**config.mk**
```make
export PLATFORM = ihp-sg13g2
export DESIGN_NAME = mio_bus_arbiter
export DESIGN_NICKNAME = d
export VERILOG_FILES = /design/src/rtl/mio_bus_arbiter.sv
export SDC_FILE = /design/constraint.sdc
export NUM_CORES = 1
export LEC_CHECK = 0
export BUFFER_PORTS_ARGS = -buffer_cell sg13g2_buf_2
export CAP_MARGIN = 10
export CORE_MARGIN = 24
export CORE_UTILIZATION = 45
export CTS_BUF_LIST = sg13g2_buf_2 sg13g2_buf_4 sg13g2_buf_8
export DETAILED_ROUTE_END_ITERATION = 7
export PLACE_DENSITY = 0.85
export SETUP_SLACK_MARGIN = 0.4
export SYNTH_ARGS = -nofsm -noshare
export SYNTH_HDL_FRONTEND = slang
export SYNTH_SLANG_ARGS = --single-unit
```
**constraint.sdc**
```tcl
create_clock -name clk -period 1.39 [get_ports clk]
set_input_delay 0.139 -clock clk [delete_from_list [all_inputs] [get_ports clk]]
set_output_delay 0.139 -clock clk [all_outputs]
set_load 0.01 [all_outputs]
```
**src/rtl/mio_bus_arbiter.sv**
```systemverilog
// Shares one MIO memory port between the instruction-fetch and MEM-stage data
// requesters: one latched transaction at a time, registered bus drive, ack pulse.
module mio_bus_arbiter #(
  parameter int unsigned TIMEOUT  = 255,
  parameter int unsigned CNT_W    = 8,
  parameter logic [31:0] ERR_DATA = 32'h0000_0000
) (
  input  logic        clk,
  input  logic        rst,
  input  logic        if_req,
  input  logic [31:0] if_addr,
  output logic [31:0] if_rdata,
  output logic        if_ack,
  output logic        if_stall,
  input  logic        d_req,
  input  logic        d_we,
  input  logic [31:0] d_addr,
  input  logic [31:0] d_wdata,
  output logic [31:0] d_rdata,
  output logic        d_ack,
  output logic        d_stall,
  output logic        mem_req,
  output logic        mem_we,
  output logic [31:0] mem_addr,
  output logic [31:0] mem_wdata,
  input  logic [31:0] mem_rdata,
  input  logic        mem_ready,
  output logic        bus_error
);

  typedef enum logic [1:0] {IDLE, IBUS, DBUS, DONE} state_t;

  localparam logic [CNT_W-1:0] TIMEOUT_C = CNT_W'(TIMEOUT);

  state_t             state_q, state_d;
  logic               last_d_q, last_d_d;
  logic [CNT_W-1:0]   cnt_q, cnt_d;
  logic [31:0]        addr_q, addr_d;
  logic [31:0]        wdata_q, wdata_d;
  logic               we_q, we_d;
  logic [31:0]        if_rdata_q, if_rdata_d;
  logic [31:0]        d_rdata_q, d_rdata_d;
  logic               bus_error_q, bus_error_d;
  logic [31:0]        cap_data;

  always_comb begin
    // NOTE: every variable gets its default first so no path leaves one unassigned (no latch).
    state_d     = state_q;
    last_d_d    = last_d_q;
    cnt_d       = cnt_q;
    addr_d      = addr_q;
    wdata_d     = wdata_q;
    we_d        = we_q;
    if_rdata_d  = if_rdata_q;
    d_rdata_d   = d_rdata_q;
    bus_error_d = bus_error_q;
    cap_data    = mem_rdata;

    unique case (state_q)
      IDLE: begin
        // Data normally wins a tie; fetch wins if data had the previous grant.
        if (d_req && (!if_req || !last_d_q)) begin
          state_d  = DBUS;
          addr_d   = d_addr;
          wdata_d  = d_wdata;
          we_d     = d_we;
          cnt_d    = '0;
          last_d_d = 1'b1;
        end else if (if_req) begin
          state_d  = IBUS;
          addr_d   = if_addr;
          we_d     = 1'b0;
          cnt_d    = '0;
          last_d_d = 1'b0;
        end
      end
      IBUS, DBUS: begin
        if (mem_ready) begin
          state_d = DONE;
        end else if (cnt_q == TIMEOUT_C) begin
          cap_data    = ERR_DATA;
          bus_error_d = 1'b1;
          state_d     = DONE;
        end else begin
          cnt_d = cnt_q + CNT_W'(1);
        end
        if (state_d == DONE) begin
          if (state_q == DBUS) d_rdata_d  = cap_data;
          else                 if_rdata_d = cap_data;
        end
      end
      DONE:    state_d = IDLE;
      default: state_d = IDLE;
    endcase
  end

  // NOTE: sequential state uses non-blocking assignments only, so every flop samples pre-edge values.
  always_ff @(posedge clk or negedge rst) begin
    if (!rst) begin
      state_q     <= IDLE;
      last_d_q    <= 1'b0;
      cnt_q       <= '0;
      addr_q      <= '0;
      wdata_q     <= '0;
      we_q        <= 1'b0;
      if_rdata_q  <= '0;
      d_rdata_q   <= '0;
      bus_error_q <= 1'b0;
    end else begin
      state_q     <= state_d;
      last_d_q    <= last_d_d;
      cnt_q       <= cnt_d;
      addr_q      <= addr_d;
      wdata_q     <= wdata_d;
      we_q        <= we_d;
      if_rdata_q  <= if_rdata_d;
      d_rdata_q   <= d_rdata_d;
      bus_error_q <= bus_error_d;
    end
  end

  // The granted port is recoverable from last_d in DONE, so acks need no extra flop.
  assign mem_req   = (state_q == IBUS) || (state_q == DBUS);
  assign mem_we    = (state_q == DBUS) && we_q;
  assign mem_addr  = addr_q;
  assign mem_wdata = wdata_q;
  assign if_ack    = (state_q == DONE) && !last_d_q;
  assign d_ack     = (state_q == DONE) && last_d_q;
  assign if_rdata  = if_rdata_q;
  assign d_rdata   = d_rdata_q;
  assign bus_error = bus_error_q;
  assign if_stall  = if_req & ~if_ack;
  assign d_stall   = d_req & ~d_ack;

endmodule

```
Word level (Yosys, flattened, before mapping)
Index checks and enable logic that the tools add are counted.
- eq/ne operators: 8
- reductions and logical operators: 18
- muxes and demuxes: 18
- bitwise logic cells: 6
- add/subtract/negate cells: 1
- operators with widths (kind ; count):
    two-way mux 32 bit ; 4
    two-way mux 8 bit ; 4
    one-hot mux 8 bit (2 select lines) ; 1
    two-way mux 2 bit ; 5
    AND reduction 3 bit ; 3
    adder 8 x 1 -> 8 bit (second input constant) ; 1
    equality test 8 bit (second input constant) ; 1
    equality test 2 bit (second input constant) ; 3
    one-hot mux 2 bit (3 select lines) ; 1
    logical AND 1 bit ; 4
    != test 2 bit (second input constant) ; 2
    inverter 1 bit ; 4
    AND reduction 2 bit ; 2
    AND reduction 4 bit ; 1
    nonzero test 2 bit ; 2
    two-way mux 1 bit ; 3
    != test 3 bit (second input constant) ; 1
    AND 1 bit ; 2
    equality test 2 x 1 -> 1 bit (second input constant) ; 1
    zero test 1 bit ; 2
    zero test 2 bit ; 1
    logical OR 1 bit ; 2
    OR reduction 2 bit ; 1
- output and inout port bits: 135
- register bits: 141

Longest topological paths before layout
Gate-level depths: netlist of run 1.
- word-level depth: 6
- mapped depth: 8
- depth with buffers taken out: 4

Worst setup path before layout of run 1
Ideal clock, no wire load.
- path kind: register to register
- start: register cnt_q[0]
- end: register d_rdata_q[22], in the netlist d_rdata[22]
- required time: 1.271 ns
- buffers on the path: 3
- library setup time: 0.119 ns
- arrival: 0.951 ns
- path slack: 0.320 ns
- cell stages (with the launch flop): 8
- cells stage by stage: dfrbpq_1 buf_16 and4_1 buf_8 a21o_2 nand2_2 buf_8 a21o_1
- longest elaborated chain between the ends: 6
- ends and longest elaborated chain (what ; line ; RTL):
    start, declared ; 37 ; logic [CNT_W-1:0] cnt_q, cnt_d;
    start signal, assigned ; 112 ; cnt_q <= cnt_d;
    equality test 8 bit (*) ; 80 ; end else if (cnt_q == TIMEOUT_C) begin
    two-way mux 2 bit ; 80 ;
    two-way mux 2 bit ; 78 ; if (mem_ready) begin
    two-way mux 2 bit ; 59 ; unique case (state_q)
    equality test 2 bit ; 87 ; if (state_d == DONE) begin
    AND reduction 3 bit (no source line) ; n/a ;
    end signal, assigned ; 117 ; d_rdata_q <= d_rdata_d;
    end, declared ; 42 ; logic [31:0] d_rdata_q, d_rdata_d;
Every way passes the cells marked *; elsewhere a longest branch is shown, timed or not. The select of a mux whose other input is x is not followed.
A chain may end at the register's enable or synchronous reset.

Worst setup path after layout of run 1
- start: register state_q[1]
- end: output mem_req
- longest elaborated chain between the ends: 2
- ends and longest elaborated chain (what ; line ; RTL):
    start, declared ; 35 ; state_t state_q, state_d;
    start signal, assigned ; 110 ; state_q <= state_d;
    equality test 2 x 1 -> 1 bit / equality test 2 bit (equally long branches) ; 123 ; assign mem_req = (state_q == IBUS) || (state_q == DBUS);
    logical OR 1 bit (*) ; 123 ;
    end, declared ; 22 ; output logic mem_req,
Every way passes the cells marked *; elsewhere a longest branch is shown, timed or not.

==> flow_summary.ini, run 1 <==
[sta]
setup_tns_ps = 0
max_slew_margin_pct = 89.9
worst_pin_slew_ps = 253
rsz0062_at_grt = true
skew_ps = 7.54
maxSlewViolCount = 0
final-hold-violation-count = 0
drv_fanout = 1
final.period_utilization_pct = 76.2
layout_min_cycle_time_ps = 1060
hold_ws_ps = 24.5
max_clock_freq_mhz = 944
setup_viol = 0
fin_ws_ps = 331

[clock_network]
clk_pin_slew_ps = 20
clock_latency_ps = 300
cts_max_path_buffers = 3
cts_num_sinks = 141
cts-root-buf = buf_8
cts_tree = built
cts_buffers = 49
h-tree-depth = 5

[critical_path]
worstPathCellList = buf_8, xor2_1, buf_2, buf_8
max_stage_delay_ps = 200
worstSetupPathType = reg -> out
cp_common_cell = buf_8
critPathLaunchType = flip-flop
slowest_stage = dfrbpq_2
cp.arrival_ps = 920
end_kind = primary output
cp_max_fo = 4
crit_required_ps = 1250

[route]
drt_iter0_drc = 213
wirelength_um = 29400
wire_per_inst_um = 31.9
via_count = 5030
routed_via_density = 5.46
drtPass1Iterations = 4
drc = 0
ant_nets = 0

[synthesis]
syn_inst = 509
synth_top_area_cell = dfrbpq_1
synth_area_per_cell_um2 = 22.5
ys_top_cells_by_area = dfrbpq_1, mux2_1, a21o_1
syn_nets = 643
synth.cell_area_um2 = 11500
synth-seq-area-share_pct = 60.3
synthFlopType = dfrbpq_1
synth_top_area_share_pct = 60.3
synthDistinctLibCells = 31
synth_warnings = 1
ys_ff_latch = 141

[global_route]
antenna_found_initial = 0
overflow = 0
grt_pass1_wl_um = 42100
grt_pass1_vias = 5559
grt_usage_pct = 8.81
grt_max_degree = 17

[placement]
portBuffers = 268
globalplace.congestion = 0.595
dp.final_hpwl_um = 22500
preCtsSetupSlack_ps = 124

[floorplan]
die_h_um = 208
pin_count = 269
core-area_um2 = 24700
fp-row-count = 41
die-area_um2 = 43100
die_w_um = 208
taps = 0
start_util_pct = 46.4

[cells_and_area]
multi_input_area_um2 = 3980
diodes = 0
regArea_um2 = 6930
final_net_count = 1045
n_fill_cell = 1107
area_growth_pct = 42.7
post-route-util_pct = 66.2
final_common_cell = buf_2
layout_common_cells = buf_2, dfrbpq_1, mux2_1
drive_gt1_share_pct = 43.5

[power]
peakVddDrop_uv = 11800
leakagePower_uw = 0.680
power_density_nw_per_um2 = 1140

[flow_run]
maxCapViolCount = 0

[hold_path]
hold_class = in -> reg

[status]
violations = fanout limit
status = finished with violations
==> power breakdown <==
group | total, µW | internal [µW] | switching, µW
sequential | 8830 | 8150 | 675
clock | 3900 | 2600 | 1300
combinational | 5920 | 3430 | 2490
==> Yosys cell counts, types with 3 or more instances <==
cell / count
dfrbpq_1: 141
mux2_1: 97
a21o_1: 69
nor2_1: 69
nand2_1: 42
o21ai_1: 11
buf_2: 10
buf_4: 10
buf_1: 9
buf_8: 6
inv_1: 6
nand3_1: 5
nand2b_1: 4
buf_16: 3
nand4_1: 3
nor3_1: 3
==> through the flow <==
stage	area (µm²)	total power (µW)	cells
global route	16300	19500	922
finish	16300	18600	922
global placement	13900	13500	813
floorplan	11600	11600	509
detailed placement	13900	13600	813
CTS	15800	18200	907
==> area by class of cell <==
class,count,share of cell area (%)
Timing Repair Buffer,389,25.6
Clock buffer,49,7.07
Clock inverter,13,0.433
Sequential cell,141,42.4
Multi-Input combinational cell,324,24.3
Inverter,6,0.200
==> logic make-up after synthesis <==
logic type / synth area share (%)
simple gates: 9.93
flops: 60.3
compound gates: 8.93
mux: 15.4
xor+xnor: 0.127
buf+inv: 5.34
==> flip-flops by register name, summed over array words and instances, names as in the netlist, 2 cells and up <==
name,flops
d_rdata,32
cnt_q,8
mem_wdata,32
state_q,2
mem_addr,32
if_rdata,32
==> path summary, 6_finish.rpt <==
kind	to	from	cells past startpoint	slack [ps]
max	mem_req	state_q[1]	4	330
min	we_q	d_we	3	20
max reg2reg	mem_addr[17]	state_q[0]	6	340
min reg2reg	bus_error	bus_error	2	290
max in group asynchronous	mem_addr[22]	rst	3	780
min in group asynchronous	d_rdata[24]	rst	1	70
==> metal layers <==
metal   GRT usage (%)  routed length [µm]  share of wire [%]  up-vias
Metal5              0                   0                  0        -
Metal4         0.0618                 320                1.1        0
Metal2           21.2               15600                 53     2300
Metal1              -                   -                  -     2674
Metal3           14.6               13500                 46       56
==> critical path: cells and delay by family (launching register included) <==
family / cells / cell delay, ps
buffers and inverters: 3 / 280
xor gates and xnor gates: 1 / 140
DFF: 1 / 200
==> what timing repair did <==
item / CTS / global route
endpoints found under the setup margin: 141 / 139
cloned: 0 / 0
gates resized for setup: 76 / 40
hold endpoints to repair: 0 / 1
hold buffers: 0 / 1
setup buffers: 32 / 14
pin swaps: 9 / 18
(Power assumes the default switching activity.)
==> run 2, diff against run 1 <==
Clock period 1.39 ns to 1.1 ns, I/O delays scaled along.
==> run 2 against run 1 <==
  * The flow still finishes with violations (fanout limit)
  * Clock power is 30% higher
  * Critical path type is now reg -> reg
  * Clock skew is 0.51 ps higher
  * Count of clock-buffer cells in the layout stayed put
  * Routed wire length is 33% higher
  * Sequential share of layout area is 5.6 points lower
  * Die area stayed put
  * Critical path depth is 2 higher
  * Non-clock buffer count is 150 higher
  * Sequential cell count stayed put
  * Worst hold slack better by 13 ps
  * Combinational power is 81% higher
==> flow_summary.ini, run 2 (synthesis gave the netlist of run 1 again) <==
[clock_network]
cts-root-buf = buf_8
cts_num_sinks = 141
clock_latency_ps = 300
h-tree-depth = 5
cts_max_path_buffers = 3
clk_pin_slew_ps = 30
cts_buffers = 49
cts_tree = built

[sta]
maxSlewViolCount = 0
final.period_utilization_pct = 94.1
setup_viol = 0
max_slew_margin_pct = 90.8
final-hold-violation-count = 0
layout_min_cycle_time_ps = 1030
drv_fanout = 1
hold_ws_ps = 37.7
setup_tns_ps = 0
worst_pin_slew_ps = 232
skew_ps = 8.05
rsz0062_at_grt = true
max_clock_freq_mhz = 966

[route]
wire_per_inst_um = 36.5
dr_wl_metal4_um = 1600
drtPass1Iterations = 4
routed_via_density = 5.87
wl_metal2_um = 21300
drt_iter0_drc = 500
dr_wl_metal3_um = 16300
drc = 0
ant_nets = 0
via_count = 6297
wirelength_um = 39200

[placement]
dp.final_hpwl_um = 22500
portBuffers = 268
globalplace.congestion = 0.612

[hold_path]
hold_path_depth = 2
hold_class = in -> reg
hold_end = mem_wdata[18]
worstHoldStart = d_wdata[18]

[floorplan]
taps = 0
die_h_um = 208
fp-row-count = 41
core-area_um2 = 24700
start_util_pct = 46.4
die-area_um2 = 43100
die_w_um = 208
pin_count = 269

[critical_path]
crit_required_ps = 1280
max_stage_delay_ps = 200
crit_family = simple AND/OR/NAND/NOR gates
cp.arrival_ps = 1210
worstSetupPathType = reg -> reg
cp_common_cell = buf_8
end_kind = flip-flop
ff2ff_path_depth = 6
slowest_stage = and4_2
rr_endpoint = if_rdata[11]
r2r_start = cnt_q[7]
cp_max_fo = 6
worstPathCellList = and4_2, a21o_2, nand2b_2, buf_8, buf_8, a21o_1
critPathLaunchType = flip-flop
r2r_setup_slack_ps = 70
crit_buf_inv = 2

[cells_and_area]
diodes = 0
drive_gt1_share_pct = 45.5
final_common_cell = buf_2
layout_common_cells = buf_2, buf_1, buf_8
area_growth_pct = 67.4
post-route-util_pct = 77.7
n_fill_cell = 825
multi_input_area_um2 = 3960
final_net_count = 1195
regArea_um2 = 7050

[status]
violations = fanout limit
status = finished with violations

[global_route]
grt_pass1_vias = 6104
grt_max_degree = 17
grt_pass1_wl_um = 49100
overflow = 0
grt_usage_pct = 10.4
antenna_found_initial = 0

[power]
peakVddDrop_uv = 18000
power_density_nw_per_um2 = 1430
power.internal_uw = 20600
pwr-share-clk_pct = 18.4
seq_power_share_pct = 42.8
comb_power_share_pct = 38.8
switchingPower_uw = 6900
total_power_uw = 27500
leakagePower_uw = 0.593
switching_share_pct = 25.1

[flow_run]
maxCapViolCount = 0
run 2: cell types whose count changed in the layout (fill, tap and decap cells not counted), sizes merged:
cell,delta
buf,+120
dlygate4sd3,+30
run 2: stage by stage:
stage / instances / instance area, µm² / setup slack (ps)
after floorplan: 509 / 11800 / 53.1
after global placement: 824 / 14200 / 59.3
after detailed placement: 824 / 14200 / 22.8
after CTS: 1016 / 17600 / 92.1
after global routing: 1072 / 19200 / 27.7
final: 1072 / 19200 / 65.1
run 2: worst max path at each step:
stage | from | end | slack [ps] | cells after the start
finish | cnt_q[7] | if_rdata[11] | 70 | 6
global route | cnt_q[7] | if_rdata[19] | 30 | 6
global placement | state_q[1] | if_rdata[29] | 60 | 5
detailed placement | state_q[1] | if_rdata[25] | 20 | 5
CTS | state_q[1] | if_stall | 90 | 4
floorplan | cnt_q[1] | d_rdata[22] | 50 | 7
run 2: final cells by class:
class                   instances  share of cell area, %
inverters                       6                  0.170
repair buffers                539                   36.0
multi-input cells             324                   20.7
flip-flops and latches        141                   36.8
clock buffers                  49                   6.03
clock inverters                13                  0.369
run 2: timing repair:
item,in CTS,in global routing
endpoints found under the setup margin,263,276
hold endpoints to repair,29,2
setup buffers,101,54
hold buffers,29,2
gates resized for setup,120,137
pin swaps,43,9
run 2: power by group through the flow:
| stage | registers, µW | logic [µW] | clock network, µW |
|---|---|---|---|
| CTS | 11200 | 8370 | 4960 |
| global route | 11900 | 11300 | 5330 |
| finish | 11800 | 10700 | 5060 |
| global placement | 11100 | 6130 | 0 |
| floorplan | 11400 | 3540 | 0 |
| detailed placement | 11200 | 6270 | 0 |
run 2: per-layer routing:
metal   vias up  track usage [%]  part of all wire (%)
Metal5        -                0                 0.010
Metal2     3074             26.9                    54
Metal1     2971                -                     -
Metal3      250             16.0                    42
Metal4        2                0                   4.1
==> run 3, diff against run 2 <==
Settings changed: CORE_ASPECT_RATIO from default to 1.2.
==> run 3 against run 2 <==
  * The flow still finishes with violations (fanout limit)
  * Sequential cell count unchanged
  * Clock skew rose by 0.59 ps
  * Global-route usage shrank 0.59 points
  * Worst hold slack improved by 19 ps
  * Final area fell by 1.3%
  * Routed wire length is 1.9% lower
  * First-iteration DRC count is 9.6% lower
  * Power is 0.29% lower
  * Critical endpoint is now mem_addr[29]
==> flow_summary.ini, run 3 (synthesis gave the netlist of run 1 again) <==
[status]
status = finished with violations
violations = fanout limit

[sta]
drv_fanout = 1
setup_tns_ps = 0
skew_ps = 8.64
maxSlewViolCount = 0
final-hold-violation-count = 0
rsz0062_at_grt = true
max_clock_freq_mhz = 950
setup_viol = 0
max_slew_margin_pct = 90.2
layout_min_cycle_time_ps = 1050
final.period_utilization_pct = 95.7
worst_pin_slew_ps = 246

[floorplan]
pin_count = 269
start_util_pct = 46.3
die_w_um = 194
die_h_um = 223
taps = 0
core-area_um2 = 24700
die-area_um2 = 43100
fp-row-count = 45

[route]
wire_per_inst_um = 36.4
ant_nets = 0
drc = 0
drtPass1Iterations = 4
drt_iter0_drc = 452
routed_via_density = 5.96
wirelength_um = 38400
via_count = 6281

[cells_and_area]
final_area_um2 = 18900
multi_input_area_um2 = 3950
layout_common_cells = buf_2, buf_1, buf_8
area_growth_pct = 65.3
diodes = 0
final_net_count = 1177
n_fill_cell = 838
regArea_um2 = 7060
post-route-util_pct = 76.5
drive_gt1_share_pct = 45.7
final_common_cell = buf_2

[clock_network]
clk_pin_slew_ps = 30
cts_tree = built
cts_num_sinks = 141
clock_latency_ps = 300
h-tree-depth = 5
cts-root-buf = buf_8
cts_max_path_buffers = 3
cts_buffers = 49

[placement]
dp.final_hpwl_um = 22600
portBuffers = 268
place_area_um2 = 14200
globalplace.congestion = 0.617

[power]
power.internal_uw = 20600
comb_power_share_pct = 38.6
seq_power_share_pct = 43.0
switching_share_pct = 25.0
leakagePower_uw = 0.607
power_density_nw_per_um2 = 1450
switchingPower_uw = 6850
peakVddDrop_uv = 23400
pwr-share-clk_pct = 18.4

[critical_path]
cp_max_fo = 8
end_kind = flip-flop
max_stage_delay_ps = 220
slowest_stage = dfrbpq_2
startpoint = state_q[0]
critPathLaunchType = flip-flop
crit_required_ps = 1270
r2r_start = state_q[0]
crit_family = buffers and inverters
cp.arrival_ps = 1230
worstSetupPathType = reg -> reg
worstPathCellList = buf_2, nor2_2, nor2b_2, buf_8, buf_1, mux2_1
crit_buf_inv = 3

[global_route]
grt_pass1_wl_um = 46700
grt_usage_pct = 9.83
overflow = 0
grt_max_degree = 17
grt_pass1_vias = 5971
antenna_found_initial = 0

[hold_path]
worstHoldStart = mem_rdata[21]
hold_class = in -> reg

[flow_run]
maxCapViolCount = 0
## run 3: changes by cell type in the layout (fill, tap and decap cells not counted), moves of 4 or more
cell	previous run	this run
buf_8	146	150
dfrbpq_1	60	55
buf_2	224	214
buf_16	18	13
buf_1	164	154
dfrbpq_2	81	86
## run 3: final cells by class
type,instances,area share [%]
clock buffer,49,6.10
clock inverter,13,0.374
inverter,6,0.182
multi-input combinational,324,20.9
sequential,141,37.3
timing repair buffer,521,35.2
## run 3: power groups by stage
| stage | logic, µW | clock network (µW) | registers [µW] |
|---|---|---|---|
| after global placement | 6230 | 0 | 11100 |
| after global routing | 11100 | 5300 | 11900 |
| after detailed placement | 6390 | 0 | 11100 |
| after floorplan | 3540 | 0 | 11400 |
| after CTS | 7640 | 4980 | 11200 |
| final | 10600 | 5040 | 11800 |
## run 3: metrics by stage
step | hold WS, ps | setup slack [ps] | cells | power, µW
after global placement | 274 | 38.3 | 830 | 17300
final | 57.0 | 47.1 | 1054 | 27400
after global routing | 18.3 | 5.70 | 1054 | 28400
after detailed placement | 278 | 17.4 | 833 | 17500
after floorplan | 207 | 53.1 | 509 | 15000
after CTS | 0.0401 | 71.6 | 983 | 23800
## run 3: worst register-to-register path, stage delays in order (launching register included)
cell and delay [ps]:
dfrbpq_2 220, buf_2 100, nor2_2 60, nor2b_2 160, buf_8 130, buf_1 100, mux2_1 170
## run 3: routing by layer
metal   vias up  wire length, µm  track usage (%)
Metal1     2943                -                -
Metal2     3026            20200             24.4
Metal3      312            16200             15.7
Metal4        0             2010            0.135
Metal5        -                0                0
## run 3: repair_timing
action	in CTS	in global routing
pin swaps	14	36
gates cloned	0	0
setup endpoints to repair	218	276
hold buffers	30	3
setup buffers	58	68
endpoints found under the hold margin	30	3
gates resized for setup	78	156
## run 3: path summary, 6_finish.rpt
| path | end | slack, ps | cells after the start |
|---|---|---|---|
| worst min-delay path | d_rdata[21] | 60 | 4 |
| min in group asynchronous | mem_wdata[4] | 110 | 1 |
| max in group asynchronous | cnt_q[1] | 510 | 4 |
| worst max register to register | mem_addr[29] | 50 | 6 |
| worst min register to register | we_q | 310 | 2 |
| worst max-delay path | mem_addr[29] | 50 | 6 |
